==> config.mk <==
export PLATFORM = ihp-sg13g2
export DESIGN_NAME = countdown_timer
export DESIGN_NICKNAME = d
export VERILOG_FILES = /design/src/rtl/countdown_timer.sv
export SDC_FILE = /design/constraint.sdc
export NUM_CORES = 1
export LEC_CHECK = 0
export BUFFER_PORTS_ARGS = -buffer_cell sg13g2_buf_2
export CAP_MARGIN = 40
export CELL_PAD_IN_SITES_DETAIL_PLACEMENT = 2
export CELL_PAD_IN_SITES_GLOBAL_PLACEMENT = 2
export CORE_MARGIN = 22
export CORE_UTILIZATION = 29
export CTS_CLUSTER_SIZE = 5
export DETAILED_ROUTE_END_ITERATION = 7
export GPL_TIMING_DRIVEN = 1
export PLACE_DENSITY_LB_ADDON = 0.1
export SYNTH_ARGS = -nofsm -noshare
export SYNTH_HDL_FRONTEND = slang
export SYNTH_SLANG_ARGS = --single-unit
==> constraint.sdc <==
create_clock -name clk -period 1.1 [get_ports clk]
set_clock_uncertainty 0.1 [all_clocks]
set_input_delay 0.11 -clock clk [delete_from_list [all_inputs] [get_ports clk]]
set_output_delay 0.11 -clock clk [all_outputs]
set_load 0.02 [all_outputs]
==> src/rtl/countdown_timer.sv <==
// rtl/countdown_timer.sv - loadable countdown timer with one-cycle done pulse and saturating expiry counter
// Build option COUNTDOWN_AUTO_RELOAD_EN: periodic mode, reloading the last start value on each expiry.
module countdown_timer #(
   parameter int WIDTH = 4,
   parameter int CNT_W = 8
) (
   input  logic             clk,
   input  logic             rst_n,
   input  logic             load_valid,
   input  logic [WIDTH-1:0] load_value,
   output logic             load_ready,
   input  logic             enable,
   input  logic             abort,
   output logic [WIDTH-1:0] count,
   output logic             busy,
   output logic             done,
   output logic [CNT_W-1:0] expire_cnt
);

   typedef enum logic [1:0] {IDLE, RUN, DONE} state_t;

   state_t           state;
   logic             borrow;
   logic [CNT_W-1:0] expire_next;
`ifdef COUNTDOWN_AUTO_RELOAD_EN
   logic [WIDTH-1:0] reload_value;
`endif

   assign load_ready  = (state == IDLE) && !abort;
   assign busy        = (state != IDLE);
   // Borrow of count - 1 ends the run instead of letting the register wrap.
   assign borrow      = (count == '0);
   assign expire_next = (expire_cnt == {CNT_W{1'b1}}) ? expire_cnt : expire_cnt + CNT_W'(1);

   always_ff @(posedge clk or negedge rst_n) begin
      if (!rst_n) begin
         state      <= IDLE;
         count      <= '0;
         done       <= 1'b0;
         expire_cnt <= '0;
`ifdef COUNTDOWN_AUTO_RELOAD_EN
         reload_value <= '0;
`endif
      end else begin
         done <= 1'b0;
         case (state)
            IDLE: begin
               if (load_valid && load_ready) begin
                  count <= load_value;
                  state <= RUN;
`ifdef COUNTDOWN_AUTO_RELOAD_EN
                  reload_value <= load_value;
`endif
               end
            end
            RUN: begin
               if (abort) begin
                  state <= IDLE;
                  count <= '0;
               end else if (enable) begin
                  if (!borrow) begin
                     count <= count - WIDTH'(1);
                  end else begin
                     done       <= 1'b1;
                     expire_cnt <= expire_next;
`ifdef COUNTDOWN_AUTO_RELOAD_EN
                     count <= reload_value;
`else
                     state <= DONE;
`endif
                  end
               end
            end
            DONE: begin
               state <= IDLE;
               count <= '0;
            end
            default: state <= IDLE;
         endcase
      end
   end

endmodule

==> out/metrics.yaml <==
timing:
  hold_viol_final: 0
  drv_fanout: 0
  slew_viol_final: 0
  period_share_pct: 104
  relSlewSlack_pct: 94.2
  timing.fmax_mhz: 875
  min_period_ns: 1.14
  rsz0062_at_grt: "true"
  layout_setup_ws_ns: -0.0425
  worst_pin_slew_ns: 0.146
  finalSetupViolCount: 5
clock_tree:
  clk_pin_slew_ns: 0.03
  htreeDepth: 2
  clock-sinks: 15
  clkLatencyLatePin_ns: 0.18
  clock-root-buffer: "buf_4"
  ctsLongestPathBuffers: 2
  numCtsBuffers: 5
  cts_tree: "built"
final_layout:
  antennaDiodeCount: 0
  area_growth_pct: 38.2
  nets: 149
  fin_area_um2: 1960
  drive_gt1_share_pct: 40.7
yosys:
  synth_top_area_share_pct: 51.9
  yosys_register_bits: 15
  yosys_warnings: 1
  synth.distinct_cells: 22
  synth_nets: 96
  yosysSeqAreaShare_pct: 51.9
  synth_area_um2: 1420
  synth-main-ff-cell: "dfrbpq_1"
  synth_largest_area_cell: "dfrbpq_1"
  yosys-top-cells-area: "dfrbpq_1 (52%), nor2_1 (4.6%), nor3_1 (4.5%)"
  netlist_instances: 87
  avgSynthCellArea_um2: 16.3
run_status:
  violations: "setup timing"
  status: "finished, violations left"
global_routing:
  grt_pass1_vias: 866
  grt-ovfl-total: 0
  grt_max_degree: 9
  grt_usage_pct: 4.21
  antenna_found_initial: 0
  grt_pass1_wl_um: 5760
power_and_ir_drop:
  peakVddDrop_uv: 5880
  cellPowerDensity_nw_per_um2: 846
  power_w: 0.00166
  power.leakage_nw: 179
floorplan:
  ios: 24
  rows: 18
  taps: 0
  die_w_um: 114
  core-area_um2: 4740
  die-area_um2: 13000
  initial_core_util_pct: 29.9
  die_y_um: 114
setup_path:
  critical_path_arrival_ns: 1.09
  r2r-start: "count[1]$_DFFE_PN0P_"
  reg2reg_slack_ns: -0.04
  critPathMaxFanout: 5
  required_ns: 1.05
  r2r_cells: 7
  start_kind: "register"
  path_class: "register to register"
  cp-end-kind: "register"
  rr_endpoint: "expire_cnt[2]$_DFFE_PN0P_"
placement:
  dpl_cell_area_um2: 1770
  io_buffers: 23
  place_congestion: 0.489
  dp_hpwl_um: 2800
detailed_routing:
  routed_wl_um: 3540
  route.detailed.drc: 0
  drt-vias-per-instance: 5.42
  drtIter0Drc: 24
  ant_nets: 0
  first_pass_iters: 3
  wl_per_cell_um: 25.3
  vias: 759
hold_path:
  hp-class: "primary input to register"
  min_delay_worst_endpoint: "count[3]$_DFFE_PN0P_"
  min_from: "load_value[3]"
  hold_depth: 3
run:
  max_cap_viol_count: 0
[through the flow]
stage / instances / util, % / worst slack (ns) / hold WS (ns) / TNS (ns)
final: 140 / 41.3 / -0.0425 / 0.0223 / -0.121
after global routing: 140 / 41.3 / -0.159 / 0.0461 / -0.895
after CTS: 138 / 40.1 / -0.0670 / 0.0260 / -0.182
after detailed placement: 128 / 37.4 / -0.117 / 0.187 / -0.396
after global placement: 128 / 37.4 / -0.0654 / 0.179 / -0.222
after floorplan: 87 / - / -0.101 / 0.107 / -0.377
[sequential cells by signal, indices dropped and copies added (netlist names)]
register / flops
count: 4
done: 1
expire_cnt: 8
state: 2
[worst max-delay path by stage]
stage / startpoint / to / depth (start not counted)
detailed placement: count[1]$_DFFE_PN0P_ / expire_cnt[4]$_DFFE_PN0P_ / 6
floorplan: count[1]$_DFFE_PN0P_ / expire_cnt[2]$_DFFE_PN0P_ / 6
CTS: count[0]$_DFFE_PN0P_ / expire_cnt[6]$_DFFE_PN0P_ / 5
global route: count[1]$_DFFE_PN0P_ / expire_cnt[2]$_DFFE_PN0P_ / 7
global placement: count[1]$_DFFE_PN0P_ / expire_cnt[4]$_DFFE_PN0P_ / 6
finish: count[1]$_DFFE_PN0P_ / expire_cnt[2]$_DFFE_PN0P_ / 7
[cell usage after synthesis, types with 2 or more instances]
cell type,n
nand2_1,4
nor2b_1,3
o21ai_1,7
dfrbpq_1,15
inv_1,8
and2_1,3
nor2_1,9
xor2_1,2
a21oi_1,3
a22oi_1,5
nor3_1,7
a21o_1,3
xnor2_1,4
nand2b_1,2
nand3_1,4
buf_2,2
[layer usage]
| metal | global-route usage, % | wire (µm) | part of all wire, % | up-vias |
|---|---|---|---|---|
| Metal5 | 0 | 0 | 0 | - |
| Metal4 | 0 | 0 | 0 | 0 |
| Metal3 | 6.56 | 1580 | 44 | 0 |
| Metal2 | 10.9 | 1970 | 56 | 347 |
| Metal1 | - | - | - | 412 |
[kinds of logic after synthesis]
group,after synthesis,share of synthesized area [%]
xor+xnor,6,6.15
flops,15,51.9
mux,1,1.28
buf+inv,11,4.87
compound gates,19,13.9
simple gates,35,21.9
[critical path, cell delays in order, from the launching register on]
cell and delay [ns]:
dfrbpq_2 0.19, nor4_2 0.16, nand3_1 0.15, inv_2 0.05, o21ai_1 0.05, buf_2 0.12
nor3_2 0.08, xor2_1 0.12
[layout make-up]
| cell class | instances | area, µm² |
|---|---|---|
| clock buffer | 6 | 79.8 |
| inverter | 9 | 50.8 |
| clock inverter | 1 | 5.44 |
| sequential | 15 | 744 |
| timing repair buffer | 48 | 412 |
| fill | 332 | 2780 |
| multi-input combinational | 61 | 666 |
[layout by cell type, fill, tap and decap left out]
cell type  count
or2_2          1
nand2_1        4
xor2_1         2
xnor2_1        4
mux2_1         1
nor2b_2        1
nor2_2         6
inv_1          9
inv_2          1
a21oi_1        3
dfrbpq_2       5
and2_2         1
nor4_2         1
nand2b_1       2
o21ai_1        7
buf_1         17
buf_4          6
a22oi_1        5
nor3_2         4
dfrbpq_1      10
and2_1         2
nor2b_1        2
nor2_1         4
a21o_1         3
nand3_1        4
a221oi_1       1
buf_2         31
nor3_1         3
[where the power goes]
group | internal, W | switching (W)
registers | 0.000874 | 0.0000335
logic | 0.000178 | 0.000266
clock network | 0.000179 | 0.000126
[repair_timing]
item                       CTS  global route
resized for setup            4            14
hold endpoints to repair     0             0
setup buffers                3             2
pin swaps                    3             7
hold buffers                 0             0
setup endpoints to repair    8            13
Note: power is estimated with default switching activity, not from simulation.
